$ cat src/rtl/branch_resolve_unit.sv
// Branch resolve stage: evaluates conditional branches, trains a 2-bit bimodal BHT,
// raises a registered redirect on mispredict and keeps branch/mispredict statistics.
module branch_resolve_unit #(
  parameter int unsigned XLEN      = 32,
  parameter int unsigned BHT_DEPTH = 64,
  parameter logic [1:0]  CTR_INIT  = 2'b01
) (
  input  logic            clk,
  input  logic            rst,
  input  logic [XLEN-1:0] if_pc,
  output logic            if_pred_taken,
  input  logic            res_valid,
  input  logic [31:0]     res_inst,
  input  logic [XLEN-1:0] res_pc,
  input  logic [XLEN-1:0] res_rs1,
  input  logic [XLEN-1:0] res_rs2,
  input  logic [XLEN-1:0] res_target,
  input  logic            res_pred_taken,
  output logic            res_taken,
  output logic            redirect,
  output logic [XLEN-1:0] redirect_pc,
  input  logic            stats_clr,
  output logic [31:0]     branch_cnt,
  output logic [31:0]     mispred_cnt
);

  localparam int unsigned IdxW   = $clog2(BHT_DEPTH);
  localparam logic [31:0] CntMax = '1;

  logic [1:0]      bht_q [BHT_DEPTH];
  logic [IdxW-1:0] if_idx, res_idx;
  logic [6:0]      opcode;
  logic [2:0]      funct3;
  logic            is_br, mispredict;
  logic [1:0]      ctr_cur, ctr_next;
  logic            redirect_q;
  logic [XLEN-1:0] redirect_pc_q, redirect_pc_d;
  logic [31:0]     branch_cnt_q, mispred_cnt_q;
  logic            unused_bits;

  assign opcode  = res_inst[6:0];
  assign funct3  = res_inst[14:12];
  assign if_idx  = if_pc[IdxW+1:2];
  assign res_idx = res_pc[IdxW+1:2];

  assign is_br = res_valid && (opcode == 7'b1100011) && (funct3 != 3'b010) && (funct3 != 3'b011);

  always_comb begin
    res_taken = 1'b0;
    if (is_br) begin
      unique case (funct3)
        3'b000:  res_taken = (res_rs1 == res_rs2);
        3'b001:  res_taken = (res_rs1 != res_rs2);
        3'b100:  res_taken = ($signed(res_rs1) <  $signed(res_rs2));
        3'b101:  res_taken = ($signed(res_rs1) >= $signed(res_rs2));
        3'b110:  res_taken = (res_rs1 <  res_rs2);
        3'b111:  res_taken = (res_rs1 >= res_rs2);
        default: res_taken = 1'b0;
      endcase
    end
  end

  // Reads return the stored value, so a same-cycle update is seen one cycle later.
  assign if_pred_taken = bht_q[if_idx][1];
  assign ctr_cur       = bht_q[res_idx];

  always_comb begin
    ctr_next = ctr_cur;
    if (res_taken) begin
      if (ctr_cur != 2'b11) ctr_next = ctr_cur + 2'b01;
    end else begin
      if (ctr_cur != 2'b00) ctr_next = ctr_cur - 2'b01;
    end
  end

  always_ff @(posedge clk or posedge rst) begin
    if (rst) begin
      for (int unsigned i = 0; i < BHT_DEPTH; i++) bht_q[i] <= CTR_INIT;
    end else if (is_br) begin
      bht_q[res_idx] <= ctr_next;
    end
  end

  assign mispredict    = is_br && (res_taken != res_pred_taken);
  assign redirect_pc_d = res_taken ? res_target : res_pc + XLEN'(4);

  always_ff @(posedge clk or posedge rst) begin
    if (rst) begin
      redirect_q    <= 1'b0;
      redirect_pc_q <= '0;
    end else begin
      redirect_q <= mispredict;
      if (mispredict) redirect_pc_q <= redirect_pc_d;
    end
  end

  always_ff @(posedge clk or posedge rst) begin
    if (rst) begin
      branch_cnt_q  <= '0;
      mispred_cnt_q <= '0;
    end else if (stats_clr) begin
      branch_cnt_q  <= '0;
      mispred_cnt_q <= '0;
    end else begin
      if (is_br && (branch_cnt_q != CntMax))       branch_cnt_q  <= branch_cnt_q + 32'd1;
      if (mispredict && (mispred_cnt_q != CntMax)) mispred_cnt_q <= mispred_cnt_q + 32'd1;
    end
  end

  assign redirect    = redirect_q;
  assign redirect_pc = redirect_pc_q;
  assign branch_cnt  = branch_cnt_q;
  assign mispred_cnt = mispred_cnt_q;

  assign unused_bits = ^{if_pc[XLEN-1:IdxW+2], if_pc[1:0], res_pc[XLEN-1:IdxW+2], res_pc[1:0],
                         res_inst[31:15], res_inst[11:7]};

endmodule

$ cat config.mk
export PLATFORM = ihp-sg13g2
export DESIGN_NAME = branch_resolve_unit
export DESIGN_NICKNAME = d
export VERILOG_FILES = /design/src/rtl/branch_resolve_unit.sv
export SDC_FILE = /design/constraint.sdc
export NUM_CORES = 1
export LEC_CHECK = 0
export BUFFER_PORTS_ARGS = -buffer_cell sg13g2_buf_2
export CAP_MARGIN = 20
export CORE_UTILIZATION = 52
export DETAILED_ROUTE_END_ITERATION = 16
export GPL_TIMING_DRIVEN = 0
export PLACE_DENSITY = 0.76
export SYNTH_ARGS = -nofsm -noshare
export SYNTH_HDL_FRONTEND = slang
export SYNTH_SLANG_ARGS = --single-unit
$ cat constraint.sdc
create_clock -name clk -period 3.9 [get_ports clk]
set_input_delay 0.195 -clock clk [delete_from_list [all_inputs] [get_ports clk]]
set_output_delay 0.195 -clock clk [all_outputs]
set_load 0.05 [all_outputs]
=== After elaboration in Yosys (flattened, before gate mapping) ===
Cells that the tools add are included.

* Eq/ne operators: 14
* Bitwise gates (word level): 2
* $lt $le $gt $ge: 7
* Add/subtract/negate cells: 5
* Reduce and logical (&&, ||, !) cells: 11
* Multiplexer cells: 19

{| class="wikitable"
|+ Operator list
! kind !! number
|-
| two-way mux 32 bit || 5
|-
| bitwise mux 128 bit || 1
|-
| adder 32 x 1 -> 32 bit (second input constant) || 2
|-
| greater-or-equal comparator 32 bit || 2
|-
| < comparator 32 bit || 2
|-
| inequality test 32 bit (second input constant) || 2
|-
| adder 32 x 3 -> 32 bit (second input constant) || 1
|-
| equality test 32 bit || 1
|-
| inequality test 32 bit || 1
|-
| binary-select mux 2 bit (select 6 bit) || 2
|-
| two-way mux 2 bit || 8
|-
| greater-or-equal comparator 7 bit (second input constant) || 2
|-
| inverter 6 -> 7 bit || 2
|-
| demux 2 bit (select 6 bit) || 1
|-
| equality test 3 bit (second input constant) || 4
|-
| equality test 7 bit (second input constant) || 1
|-
| logical AND 1 bit || 7
|-
| < comparator 7 x 1 -> 1 bit (second input constant) || 1
|-
| inequality test 3 x 2 -> 1 bit (second input constant) || 2
|-
| case mux 1 bit (6 select lines) || 1
|-
| nonzero test 2 bit || 3
|-
| equality test 3 x 1 -> 1 bit (second input constant) || 1
|-
| logical NOT 3 bit || 1
|-
| adder 2 x 1 -> 2 bit (second input constant) || 1
|-
| other kinds (4) || 4
|}

* Flip-flop bits (word level): 225
* Logic and storage cells: 126
* Bits of input ports: 197

=== Logic depth before layout (Yosys ltp) ===
Gate-level depths: netlist of run 1.

* Depth after elaboration: 10
* Mapped depth: 18

=== Least setup slack after synthesis of run 1 ===
Ideal clock, no wire load.

* Path type: register -> register
* Start: register mispred_cnt_q[1], in the netlist mispred_cnt[1]
* End: register mispred_cnt_q[16], in the netlist mispred_cnt[16]
* Setup time: 118 ps
* Slack: 1564 ps
* Buffers on the path: 6
* Arrival: 2218 ps
* Data required time: 3782 ps
* Stages on the path, launching flop included: 18
* Period minus slack after synthesis: 2336 ps
* Cells stage by stage: dfrbpq_1 > buf_2 > and4_1 > buf_1 > and4_1 > and4_1 > nand4_1 > buf_2 > nor3_1 > and2_1 > buf_2 > nor2b_2 > nand3_1 > buf_4 > nand4_1 > buf_1 > nor3_1 > mux2_1

* Word-level cells in the longest chain between the ends: 3
* Elaborated cells between the ends (all ways): 6

{| class="wikitable"
|+ Ends and longest elaborated chain
! what !! line !! RTL
|-
| start, declared || 38 || <nowiki>logic [31:0] branch_cnt_q, mispred_cnt_q;</nowiki>
|-
| start signal, assigned || 106 || <nowiki>if (mispredict && (mispred_cnt_q != CntMax)) mispred_cnt_q <= mispred_cnt_q + 32'd1;</nowiki>
|-
| adder 32 x 1 -> 32 bit or inequality test 32 bit (tied branches) || 106 ||
|-
| two-way mux 32 bit or logical AND 1 bit (tied branches) || 106 ||
|-
| two-way mux 32 bit or nonzero test 2 bit (tied branches) || - ||
|}

Parallel ways exist; a longest one is shown, timed or not. The select of a mux whose other input is x is not followed.
A chain may end at the register's enable or synchronous reset.

=== Worst setup path after layout of run 1 ===
* Start: input port res_pc[3]
* End: register bht_q[62] (netlist bit)

* Word-level cells in the longest chain between the ends: 8
* Elaborated cells between the ends (all ways): 17

{| class="wikitable"
|+ Ends and longest elaborated chain
! what !! line !! RTL
|-
| start, declared || 14 || <nowiki>input logic [XLEN-1:0] res_pc,</nowiki>
|-
| inverter 6 -> 7 bit (not written as such) (*) || 65, 80 ||
|-
| binary-select mux 2 bit (select 6 bit) || 65 || <nowiki>assign ctr_cur = bht_q[res_idx];</nowiki>
|-
| two-way mux 2 bit (not written as such) (2 in series) || 65 ||
|-
| subtractor 2 x 1 -> 2 bit, or another cell as far along || 72 || <nowiki>if (ctr_cur != 2'b00) ctr_next = ctr_cur - 2'b01;</nowiki>
|-
| two-way mux 2 bit (on tied branches) || 72, 70 ||
|-
| two-way mux 2 bit || 69 || <nowiki>if (res_taken) begin</nowiki>
|-
| bitwise mux 128 bit (*) || 80 || <nowiki>bht_q[res_idx] <= ctr_next;</nowiki>
|-
| end signal, assigned by index || 80 ||
|-
| end, declared || 30 || <nowiki>logic [1:0] bht_q [BHT_DEPTH];</nowiki>
|}

Every way passes the cells marked *; elsewhere a longest branch is shown, timed or not. The select of a mux whose other input is x is not followed.

==> results of run 1 <==
-- kinds of logic after synthesis --
family          after synthesis  synth area share, %
simple gates                594                 21.1
xor+xnor                     76                 4.24
mux                         191                 15.9
buf+inv                     227                 6.90
compound gates              225                 9.50
flops                       225                 42.4
-- Yosys cell counts, types with 15 or more instances --
master and instances:
inv_1 66, xor2_1 35, nand2b_1 44, nand2_1 107, nor4_1 33, a21o_1 29, xnor2_1 41, a21oi_1 51
buf_4 16, or3_1 15, nor2_1 109, dfrbpq_1 225, mux4_1 34, nor2b_1 54, o21ai_1 68, and2_1 29
nand3_1 36, or4_1 15, mux2_1 157, a22oi_1 26, a221oi_1 51, nor3_1 59, buf_2 38, nand4_1 43
buf_1 102
-- where the power goes --
group          total (mW)  switching [mW]  internal (mW)
sequential           3.12         0.00330           3.11
clock                2.12           0.723           1.40
combinational       0.490           0.293          0.196
-- per-layer routing --
layer	part of all wire, %	up-vias	global-route usage [%]	routed length, um
Metal2	50	6392	31.6	33000
Metal4	7.1	18	0.886	4660
Metal3	42	673	19.1	27800
Metal5	0.14	-	0	91
Metal1	-	6450	-	-
-- metrics by stage --
step	total power, mW	instances
final	5.73	1927
after global routing	5.85	1927
after CTS	5.72	1927
after detailed placement	3.62	1884
after global placement	3.60	1760
after floorplan	3.44	1538
-- worst paths after layout --
| kind | startpoint | cells after the start | end | slack, ns |
|---|---|---|---|---|
| worst min register to register | redirect_pc[28]$_DFFE_PP0P_ | 2 | redirect_pc[28]$_DFFE_PP0P_ | 0.30 |
| max in group asynchronous | rst | 8 | bht_q[58]$_DFFE_PP1P_ | 2.53 |
| min in group asynchronous | rst | 4 | redirect_pc[29]$_DFFE_PP0P_ | 0.42 |
| worst max-delay path | res_pc[3] | 21 | bht_q[62]$_DFFE_PP1P_ | 0.70 |
| worst min-delay path | res_target[24] | 3 | redirect_pc[24]$_DFFE_PP0P_ | 0.13 |
| worst max register to register | mispred_cnt[1]$_DFFE_PP0P_ | 16 | mispred_cnt[20]$_DFFE_PP0P_ | 1.24 |
-- worst min-delay path: stages --
cell and delay, ns:
buf_2 0.06, nand3_1 0.05, nand3_1 0.07
-- registers in the layout (all words and copies together), names as in the netlist --
name         flops
bht_q          128
mispred_cnt     32
branch_cnt      32
redirect_pc     32
redirect         1
-- final cells by class --
type	count	area share [%]
Clock buffer	42	5.58
Timing Repair Buffer	346	9.51
Buffer	161	4.68
Sequential cell	225	36.0
Inverter	66	1.18
Multi-Input combinational cell	1086	43.1
Clock inverter	1	0.0178
-- cells in the final DEF (no fill, tap or decap), types with 16 or more instances in the layout --
cell,netlist,final
mux4_1,34,34
nand4_1,43,43
a22oi_1,26,26
nand3_1,36,36
a21o_1,29,29
buf_2,38,260
o21ai_1,68,68
buf_16,0,33
buf_1,102,226
nor2_1,109,109
xnor2_1,41,41
nand2b_1,44,44
a21oi_1,51,51
xor2_1,35,35
dfrbpq_1,225,225
nor2b_1,54,54
nand2_1,107,107
buf_4,16,16
and2_1,29,29
nor4_1,33,33
nor3_1,59,59
a221oi_1,51,51
inv_1,66,66
mux2_1,157,157
==> results.tsv, run 1 <==
metric	value	unit
outcome	finished, final reports clean	
holdWs	0.127	ns
fin_crit_sh	81.9	%
drt-total-wl	65600	um
grt_overflow	0	
relSlewSlack	82.6	%
path_delay_family	buffers and inverters	
hold_viol	0	
ys_warn_count	1	
synthFlopType	dfrbpq_1	
syn-instance-count	1538	
hold_buffers	0	
cts_setup_buffers	0	
syn_to_final_growth	17.8	%
vias	13500	
numClockSinks	225	
seq_area_frac_synth	42.4	%
finalClockSkew	0.0122	ns
fin_nets	2121	
place_congestion	0.505	
final.setup.tns	0	ns
first_iter_violations	1162	
min_path_type	input port to register	
setup_viol	0	
crit_top_cell	buf_1	
clockBufferDepth	3	
slowest_delay	0.29	ns
path_buf_inv	12	
avgSynthCellArea	16.9	um^2
fp.dieW	259	um
crit_type	input port to register	
start_kind	input port	
pre_cts_ws	0.525	ns
first_global_vias	13400	
fillers	2427	
fp-row-count	58	
dp_hpwl	51800	um
layout_setup_ws	0.705	ns
start_util	53.2	%
finalCriticalPeriod	3.20	ns
avgViaCountPerCell	7.02	
nWellTaps	0	
synthTopCellsByArea	dfrbpq_1 42%, mux2_1 11%, mux4_1 5.0%, nor2_1 3.0%, nand2_1 3.0%	
core	48900	um^2
final_area	30600	um^2
utilization	62.6	%
critPathCaptureType	register	
yosysTopAreaCell	dfrbpq_1	
firstDrtPassIters	5	
post_dp_cell_area	28900	um^2
drc	0	
syn_area	26000	um^2
drtAntennaViolNets	0	
wire_per_inst	34.0	um
cts_tree	done	
rsz0062_at_grt	false	
multi_input_area	13200	um^2
p_leak	1340	nW
clk_pin_slew	0.02	ns
cts_max_level	3	
syn_nets	1735	
tightestPinTransition	0.436	ns
ios	296	
grt_pass1_wl	98200	um
io_buffers	222	
crit_fanout	8	
cts_resized	0	
yosysTopAreaCellShare	42.4	%
required	4.07	ns
cap_violations	0	
n_antenna_cell	0	
die_area	66900	um^2
crit_chain	buf_8 > buf_2 > buf_1 > buf_2 > buf_1 > buf_1 > buf_1 > mux4_1 > nand2b_1 > nand4_1 > and2_1 > a221oi_1 > o21ai_1 > inv_1 > o21ai_1 > o21ai_1 > buf_4 > buf_1 > buf_4 > buf_1 > mux2_1	
ctsRootBufferMaster	buf_8	
drv_fanout	0	
drive_gt1_share	17.2	%
grt_max_degree	9	
antenna_found_initial	0	
numCtsBuffers	38	
critPathSlowestCell	buf_1	
slew_violations	0	
timing.fmax	0.313	GHz
synthDistinctLibCells	34	
gr-usage-all-layers	12.6	%
p_per_area	187	nW/um^2
ys_ff_latch	225	
worstPathArrival	3.36	ns
ir_worst_vdd	4.74	mV
seq_area	11000	um^2
die_y	259	um
clk_latency	0.30	ns
Note: power is estimated with default switching activity, not from simulation.
==> run 2, diff against run 1 <==
--- a/config.mk
+++ b/config.mk
@@ -5,9 +5,10 @@
 export SDC_FILE = /design/constraint.sdc
 export NUM_CORES = 1
 export LEC_CHECK = 0
+export ABC_AREA = 1
 export BUFFER_PORTS_ARGS = -buffer_cell sg13g2_buf_2
 export CAP_MARGIN = 20
-export CORE_UTILIZATION = 52
+export CORE_UTILIZATION = 51
 export DETAILED_ROUTE_END_ITERATION = 16
 export GPL_TIMING_DRIVEN = 0
 export PLACE_DENSITY = 0.76
==> constraint.sdc (replaced) <==
create_clock -name clk -period 2.8 [get_ports clk]
set_input_delay 0.14 -clock clk [delete_from_list [all_inputs] [get_ports clk]]
set_output_delay 0.14 -clock clk [all_outputs]
set_load 0.05 [all_outputs]
==> run 2 against run 1 <==
Effect of this change: the run now ends with negative setup slack unresolved; first-iteration DRC count grew 27%; largest power group unchanged; highest routed layer unchanged; wire length grew 12%; via count grew 17%; critical path type is now register to register; total power grew 38%; combinational power grew 7.3%; register-to-register slack lost 1.4 ns; final cell count grew 25%; synthesized cell count grew 18%; flip-flop and latch count is the same; final area grew 0.23%.
==> results.tsv, run 2 <==
metric	value	unit	change
worstPathArrival	3.14	ns	was 3.36 ns
timing.fmax	0.338	GHz	
place_inst	2176		was 1884
hold_start	res_target[14]		was res_target[24]
crit_fanout	4		was 8
critPathSlowestCell	dfrbpq_2		was buf_1
layout.cells.non_filler	2404		was 1927
finalClockSkew	0.0122	ns	about the same
die_area	63800	um^2	was 66900 um^2
avgSynthCellArea	13.3	um^2	was 16.9 um^2
start_util	51.7	%	was 53.2%
yosysTopAreaCell	dfrbpq_1		unchanged
final_area	30700	um^2	was 30600 um^2
synth_comb_area_leader	simple AND/OR/NAND/NOR gates		unchanged
synthDistinctLibCells	30		was 34
grt_max_degree	9		unchanged
syn-instance-count	1819		was 1538
synthTopCellsByArea	dfrbpq_1 46%, nor2_1 10%, a21oi_1 8.2%, nand2_1 7.5%, nand3_1 4.3%		was dfrbpq_1 42%, mux2_1 11%, mux4_1 5.0%, nor2_1 3.0%, nand2_1 3.0%
drc	0		unchanged
r2r-start	mispred_cnt[2]$_DFFE_PP0P_		was mispred_cnt[1]$_DFFE_PP0P_
fp.dieW	253	um	was 259 um
dp_hpwl	51600	um	was 51800 um
largest_register_ffs	128		unchanged
setup_viol	62		was 0
mostFrequentLayoutCell	buf_1		was buf_2
numClockSinks	225		unchanged
synth.area.mux_share	0	%	was 15.9%
synth-compound-area-share	14.2	%	was 9.50%
fin_crit_sh	106	%	
drive_gt1_share	15.9	%	was 17.2%
outcome	complete, but fails checks		was finished, final reports clean
ys_warn_count	1		unchanged
syn_area	24200	um^2	was 26000 um^2
required	2.98	ns	was 4.07 ns
firstDrtPassIters	5		unchanged
p_leak	1210	nW	was 1340 nW
top_register	bht_q		unchanged
synthFlopType	dfrbpq_1		unchanged
yosysTopAreaCellShare	45.6	%	was 42.4%
syn_nets	2016		was 1735
avgViaCountPerCell	6.59		was 7.02
slowest_delay	0.22	ns	was 0.29 ns
wire_per_inst	30.6	um	was 34.0 um
crit_type	register to register		was input port to register
antenna_found_initial	0		unchanged
ctsRootBufferMaster	buf_8		unchanged
place_congestion	0.602		was 0.505
synth_most_common_cell	nor2_1		was dfrbpq_1
slew_violations	0		unchanged
seq_area_frac_synth	45.6	%	was 42.4%
fin_nets	2598		was 2121
nWellTaps	0		unchanged
post_dp_cell_area	27200	um^2	was 28900 um^2
min_path_type	input port to register		unchanged
n_antenna_cell	0		unchanged
io_buffers	240		was 222
ir_worst_vdd	6.81	mV	was 4.74 mV
tightestPinTransition	0.400	ns	was 0.436 ns
ys_ff_latch	225		unchanged
grt_overflow	0		unchanged
ios	296		unchanged
p_per_area	257	nW/um^2	was 187 nW/um^2
drtAntennaViolNets	0		unchanged
pre_cts_ws	-0.666	ns	was 0.525 ns
rsz0062_at_grt	true		was false
synthXorXnorAreaFrac	1.86	%	was 4.24%
core	46700	um^2	was 48900 um^2
critPathCaptureType	register		unchanged
first_global_vias	14800		was 13400
drv_fanout	0		unchanged
holdWs	0.0623	ns	was 0.127 ns
violations	negative setup slack		
start_kind	register		was input port
critPathLaunch	mispred_cnt[2]$_DFFE_PP0P_		was res_pc[3]
finalCriticalPeriod	2.96	ns	
grt_pass1_wl	106000	um	was 98200 um
synthSimpleGateAreaFrac	31.7	%	was 21.1%
cap_violations	0		unchanged
clockBufferDepth	3		unchanged
clk_pin_slew	0.03	ns	was 0.02 ns
syn_to_final_growth	27.1	%	was 17.8%
hold_viol	0		unchanged
clk_latency	0.30	ns	about the same
final_cell_mix	349 x buf_1, 337 x nor2_1, 262 x buf_2		was 260 x buf_2, 226 x buf_1, 225 x dfrbpq_1
gr-usage-all-layers	14.2	%	was 12.6%
die_y	253	um	was 259 um
numCtsBuffers	38		unchanged
crit_top_cell	buf_1		unchanged
vias	15800		was 13500
yosys-top-cells-count	346 x nor2_1, 251 x nand2_1, 225 x dfrbpq_1		was 225 x dfrbpq_1, 157 x mux2_1, 109 x nor2_1
drt-total-wl	73400	um	was 65600 um
first_iter_violations	1479		was 1162
layout_setup_ws	-0.160	ns	was 0.705 ns
fp-row-count	57		was 58
cts_max_level	3		unchanged
relSlewSlack	84.0	%	was 82.6%
fillers	2260		was 2427
cts_tree	done		unchanged
hold_buffers	0		unchanged
==> run 2: cell count changes after synthesis, moves of 34 or more <==
cell	delta
nor2_1	+237
a21oi_1	+168
mux2_1	-157
nand2_1	+144
inv_1	+109
nand3_1	+79
a221oi_1	-46
mux4_1	-34
==> run 2: report_power, final <==
group / switching [mW] / internal (mW) / total (mW)
registers: 0.0105 / 4.39 / 4.40
logic: 0.342 / 0.184 / 0.526
clock network: 1.03 / 1.95 / 2.97
total: 1.38 / 6.52 / 7.90
==> run 2: cell type report <==
class                           instances  area [um^2]  area share, %
Clock inverter                          1         5.44         0.0177
Buffer                                 82          688           2.24
Multi-Input combinational cell       1335        11700           38.1
Timing Repair Buffer                  544         4600           15.0
Sequential cell                       225        11000           35.9
Clock buffer                           42         1710           5.56
Inverter                              175          965           3.14
==> run 2: through the flow <==
step	power, mW	utilization (%)	TNS, ns
after global placement	4.92	56.5	-89.74
after detailed placement	4.94	58.3	-70.10
after global routing	8.05	65.7	-14.67
after floorplan	4.73	-	-1.98
after CTS	7.85	64.7	-0.00820
final	7.90	65.7	-4.61
==> run 2: worst paths after layout <==
check	end	slack [ns]	depth (start not counted)
max in group asynchronous	redirect_pc[29]$_DFFE_PP0P_	1.52	7
min reg2reg	redirect_pc[14]$_DFFE_PP0P_	0.29	2
min in group asynchronous	mispred_cnt[8]$_DFFE_PP0P_	0.38	4
min	redirect_pc[14]$_DFFE_PP0P_	0.06	3
max	mispred_cnt[8]$_DFFE_PP0P_	-0.16	33
max reg2reg	mispred_cnt[8]$_DFFE_PP0P_	-0.16	33
==> run 2: metal layers <==
metal | routed length (um) | global-route usage, % | up-vias
Metal1 | - | - | 7379
Metal2 | 32800 | 33.7 | 7341
Metal3 | 32600 | 22.9 | 1087
Metal4 | 7770 | 1.27 | 42
Metal5 | 243 | 0 | -
==> run 2: critical path: cells and delay by family, from the launching register on <==
kind                   cells  cell delay [ns]
buffers and inverters     25             1.87
flip-flops                 1             0.22
AND/OR/NAND/NOR            8             0.76
==> run 2: what timing repair did <==
item                       CTS  global route
hold endpoints to repair     0             0
setup buffers              173            74
resized for setup           25            66
pin swaps                   30            39
setup endpoints to repair  137           141
==> run 2: cell families after synthesis <==
| logic type | Yosys count |
|---|---|
| AOI/OAI and AO/OA | 366 |
| xor gates and xnor gates | 31 |
| buffers and inverters | 259 |
| DFF | 225 |
| and+or+nand+nor | 938 |
==> run 3, diff against run 2 <==
--- a/config.mk
+++ b/config.mk
@@ -8,10 +8,11 @@
 export ABC_AREA = 1
 export BUFFER_PORTS_ARGS = -buffer_cell sg13g2_buf_2
 export CAP_MARGIN = 20
-export CORE_UTILIZATION = 51
+export CORE_UTILIZATION = 52
+export CTS_BUF_LIST = sg13g2_buf_2 sg13g2_buf_4 sg13g2_buf_8
 export DETAILED_ROUTE_END_ITERATION = 16
 export GPL_TIMING_DRIVEN = 0
-export PLACE_DENSITY = 0.76
+export PLACE_DENSITY = 0.77
 export SYNTH_ARGS = -nofsm -noshare
 export SYNTH_HDL_FRONTEND = slang
 export SYNTH_SLANG_ARGS = --single-unit
==> run 3 against run 2 <==
Effect of this change: the flow still finishes with violations (negative setup slack); via count shrank 0.28%; core utilization grew 0.44 points; sequential power is essentially flat; global-route usage is essentially flat; largest cell class unchanged; critical endpoint is now branch_cnt[15]$_DFFE_PP0P_; clock skew grew 0.0046 ns; flip-flop and latch count is the same; critical path depth shrank 1; combinational power grew 1%; largest power group unchanged.
==> results.tsv, run 3 (same netlist as run 2, synthesis figures left out) <==
metric	value	unit	change
outcome	complete, but fails checks		unchanged
violations	negative setup slack		unchanged
drtAntennaViolNets	0		unchanged
layout_setup_ws	-0.244	ns	was -0.160 ns
grt_pass1_wl	104000	um	was 106000 um
top_layer	Metal5		unchanged
grt_overflow	0		unchanged
setup_viol	34		was 62
slowest_delay	0.20	ns	was 0.22 ns
critPathCaptureType	register		unchanged
wl_metal3	32400	um	was 32600 um
fin_crit_sh	109	%	was 106%
firstDrtPassIters	5		unchanged
hold_viol	0		unchanged
gr-usage-all-layers	14.2	%	about the same
antenna_found_initial	0		unchanged
hold_buffers	0		unchanged
clk_latency	0.29	ns	was 0.30 ns
wire_per_inst	30.2	um	was 30.6 um
core	45500	um^2	was 46700 um^2
first_global_vias	14700		was 14800
die_y	251	um	was 253 um
multi_input_area	11700	um^2	about the same
fp.dieW	251	um	was 253 um
avgViaCountPerCell	6.58		was 6.59
fin_nets	2595		was 2598
nWellTaps	0		unchanged
finalCriticalPeriod	3.04	ns	was 2.96 ns
drive_gt1_share	16.6	%	was 15.9%
crit_fanout	2		was 4
sw_frac_of_total	17.9	%	was 17.5%
clockBufferDepth	3		unchanged
crit_top_cell	buf_1		unchanged
dp_hpwl	51800	um	was 51600 um
fp-row-count	56		was 57
timing.fmax	0.329	GHz	was 0.338 GHz
ios	296		unchanged
fillers	2257		was 2260
first_iter_violations	1362		was 1479
power.switching	1.23	mW	was 1.38 mW
place_inst	2175		was 2176
cap_violations	0		unchanged
cts_max_level	3		unchanged
start_util	53.1	%	was 51.7%
clk_pin_slew	0.04	ns	was 0.03 ns
power_frac_seq	63.8	%	was 55.7%
numCtsBuffers	38		unchanged
relSlewSlack	84.5	%	was 84.0%
seq_area	11000	um^2	unchanged
p_per_area	229	nW/um^2	was 257 nW/um^2
n_antenna_cell	0		unchanged
p_clk_share	28.5	%	was 37.6%
ir_worst_vdd	7.92	mV	was 6.81 mV
min_path_type	input port to register		unchanged
die_area	62800	um^2	was 63800 um^2
drc	0		unchanged
start_kind	register		unchanged
cts_tree	done		unchanged
top_register	bht_q		unchanged
largest_register_ffs	128		unchanged
ctsRootBufferMaster	buf_8		unchanged
utilization	66.1	%	was 65.7%
rsz0062_at_grt	true		unchanged
wl_metal2	32500	um	was 32800 um
vias	15800		about the same
numClockSinks	225		unchanged
drt-total-wl	72700	um	was 73400 um
worstPathArrival	3.21	ns	was 3.14 ns
pre_cts_ws	-0.657	ns	was -0.666 ns
drv_fanout	0		unchanged
required	2.96	ns	was 2.98 ns
p_leak	1140	nW	was 1210 nW
final_cell_mix	339 x buf_1, 337 x nor2_1, 266 x buf_2		was 349 x buf_1, 337 x nor2_1, 262 x buf_2
slew_violations	0		unchanged
grt_max_degree	9		unchanged
crit_type	register to register		unchanged
place_congestion	0.530		was 0.602
intPower	5.65	mW	was 6.52 mW
io_buffers	240		unchanged
mostFrequentLayoutCell	buf_1		unchanged
finalClockSkew	0.0168	ns	was 0.0122 ns
syn_to_final_growth	24.6	%	was 27.1%
critPathSlowestCell	dfrbpq_2		unchanged
combPwrFrac	7.7	%	was 6.7%
route.metal4.wl	7450	um	was 7770 um
tightestPinTransition	0.389	ns	was 0.400 ns
layout.cells.non_filler	2403		was 2404
[run 3: cell count changes in the layout (fill, tap and decap cells not counted), sizes merged]
cell	change
inv	+3
buf	-4
[run 3: stage by stage]
stage | hold slack (ns) | total power, mW | setup TNS, ns | area, um^2
floorplan | 0.269 | 4.73 | -1.98 | 24200
global placement | 0.278 | 4.92 | -106.63 | 26400
detailed placement | 0.281 | 4.94 | -82.52 | 27200
CTS | 0.0506 | 6.83 | -0.00702 | 29500
global route | 0.0452 | 7.02 | -14.99 | 30100
finish | 0.0791 | 6.89 | -5.42 | 30100
[run 3: layer usage]
metal / vias up / global-route usage [%]
Metal2: 7283 / 33.3
Metal4: 33 / 1.64
Metal1: 7372 / -
Metal3: 1116 / 23.0
Metal5: - / 0
[run 3: final timing paths]
check,startpoint,end,slack [ns],cells after the start
setup reg to reg,branch_cnt[0]$_DFFE_PP0P_,branch_cnt[15]$_DFFE_PP0P_,-0.24,32
max in group asynchronous,rst,bht_q[102]$_DFFE_PP1P_,1.51,7
setup / recovery,branch_cnt[0]$_DFFE_PP0P_,branch_cnt[15]$_DFFE_PP0P_,-0.24,32
min in group asynchronous,rst,branch_cnt[26]$_DFFE_PP0P_,0.45,4
hold reg to reg,redirect_pc[6]$_DFFE_PP0P_,redirect_pc[6]$_DFFE_PP0P_,0.29,2
hold / removal,res_target[13],redirect_pc[13]$_DFFE_PP0P_,0.08,3
[run 3: layout make-up]
cell class,count,share of cell area (%)
clock inverter,4,0.0904
clock buffer,41,3.21
sequential,225,36.6
timing repair buffer,540,15.4
multi-input combinational,1335,39.0
inverter,175,3.21
buffer,83,2.48
[run 3: what timing repair did]
item	in CTS	in global routing
gates resized for setup	24	91
setup endpoints to repair	151	151
pin swaps	26	36
setup buffers	161	64
[run 3: critical path: cells and delay by family, from the launching register on]
| kind | cells | cell delay [ns] |
|---|---|---|
| AOI/OAI and AO/OA | 1 | 0.07 |
| buffers and inverters | 21 | 1.63 |
| and+or+nand+nor | 10 | 1.01 |
| DFF | 1 | 0.20 |
[run 3: power by group through the flow]
stage / sequential [mW] / combinational (mW) / clock, mW
final: 4.39 / 0.533 / 1.96
after global routing: 4.39 / 0.575 / 2.06
after CTS: 4.39 / 0.506 / 1.93
after detailed placement: 4.44 / 0.502 / 0
after global placement: 4.46 / 0.461 / 0
after floorplan: 4.49 / 0.241 / 0
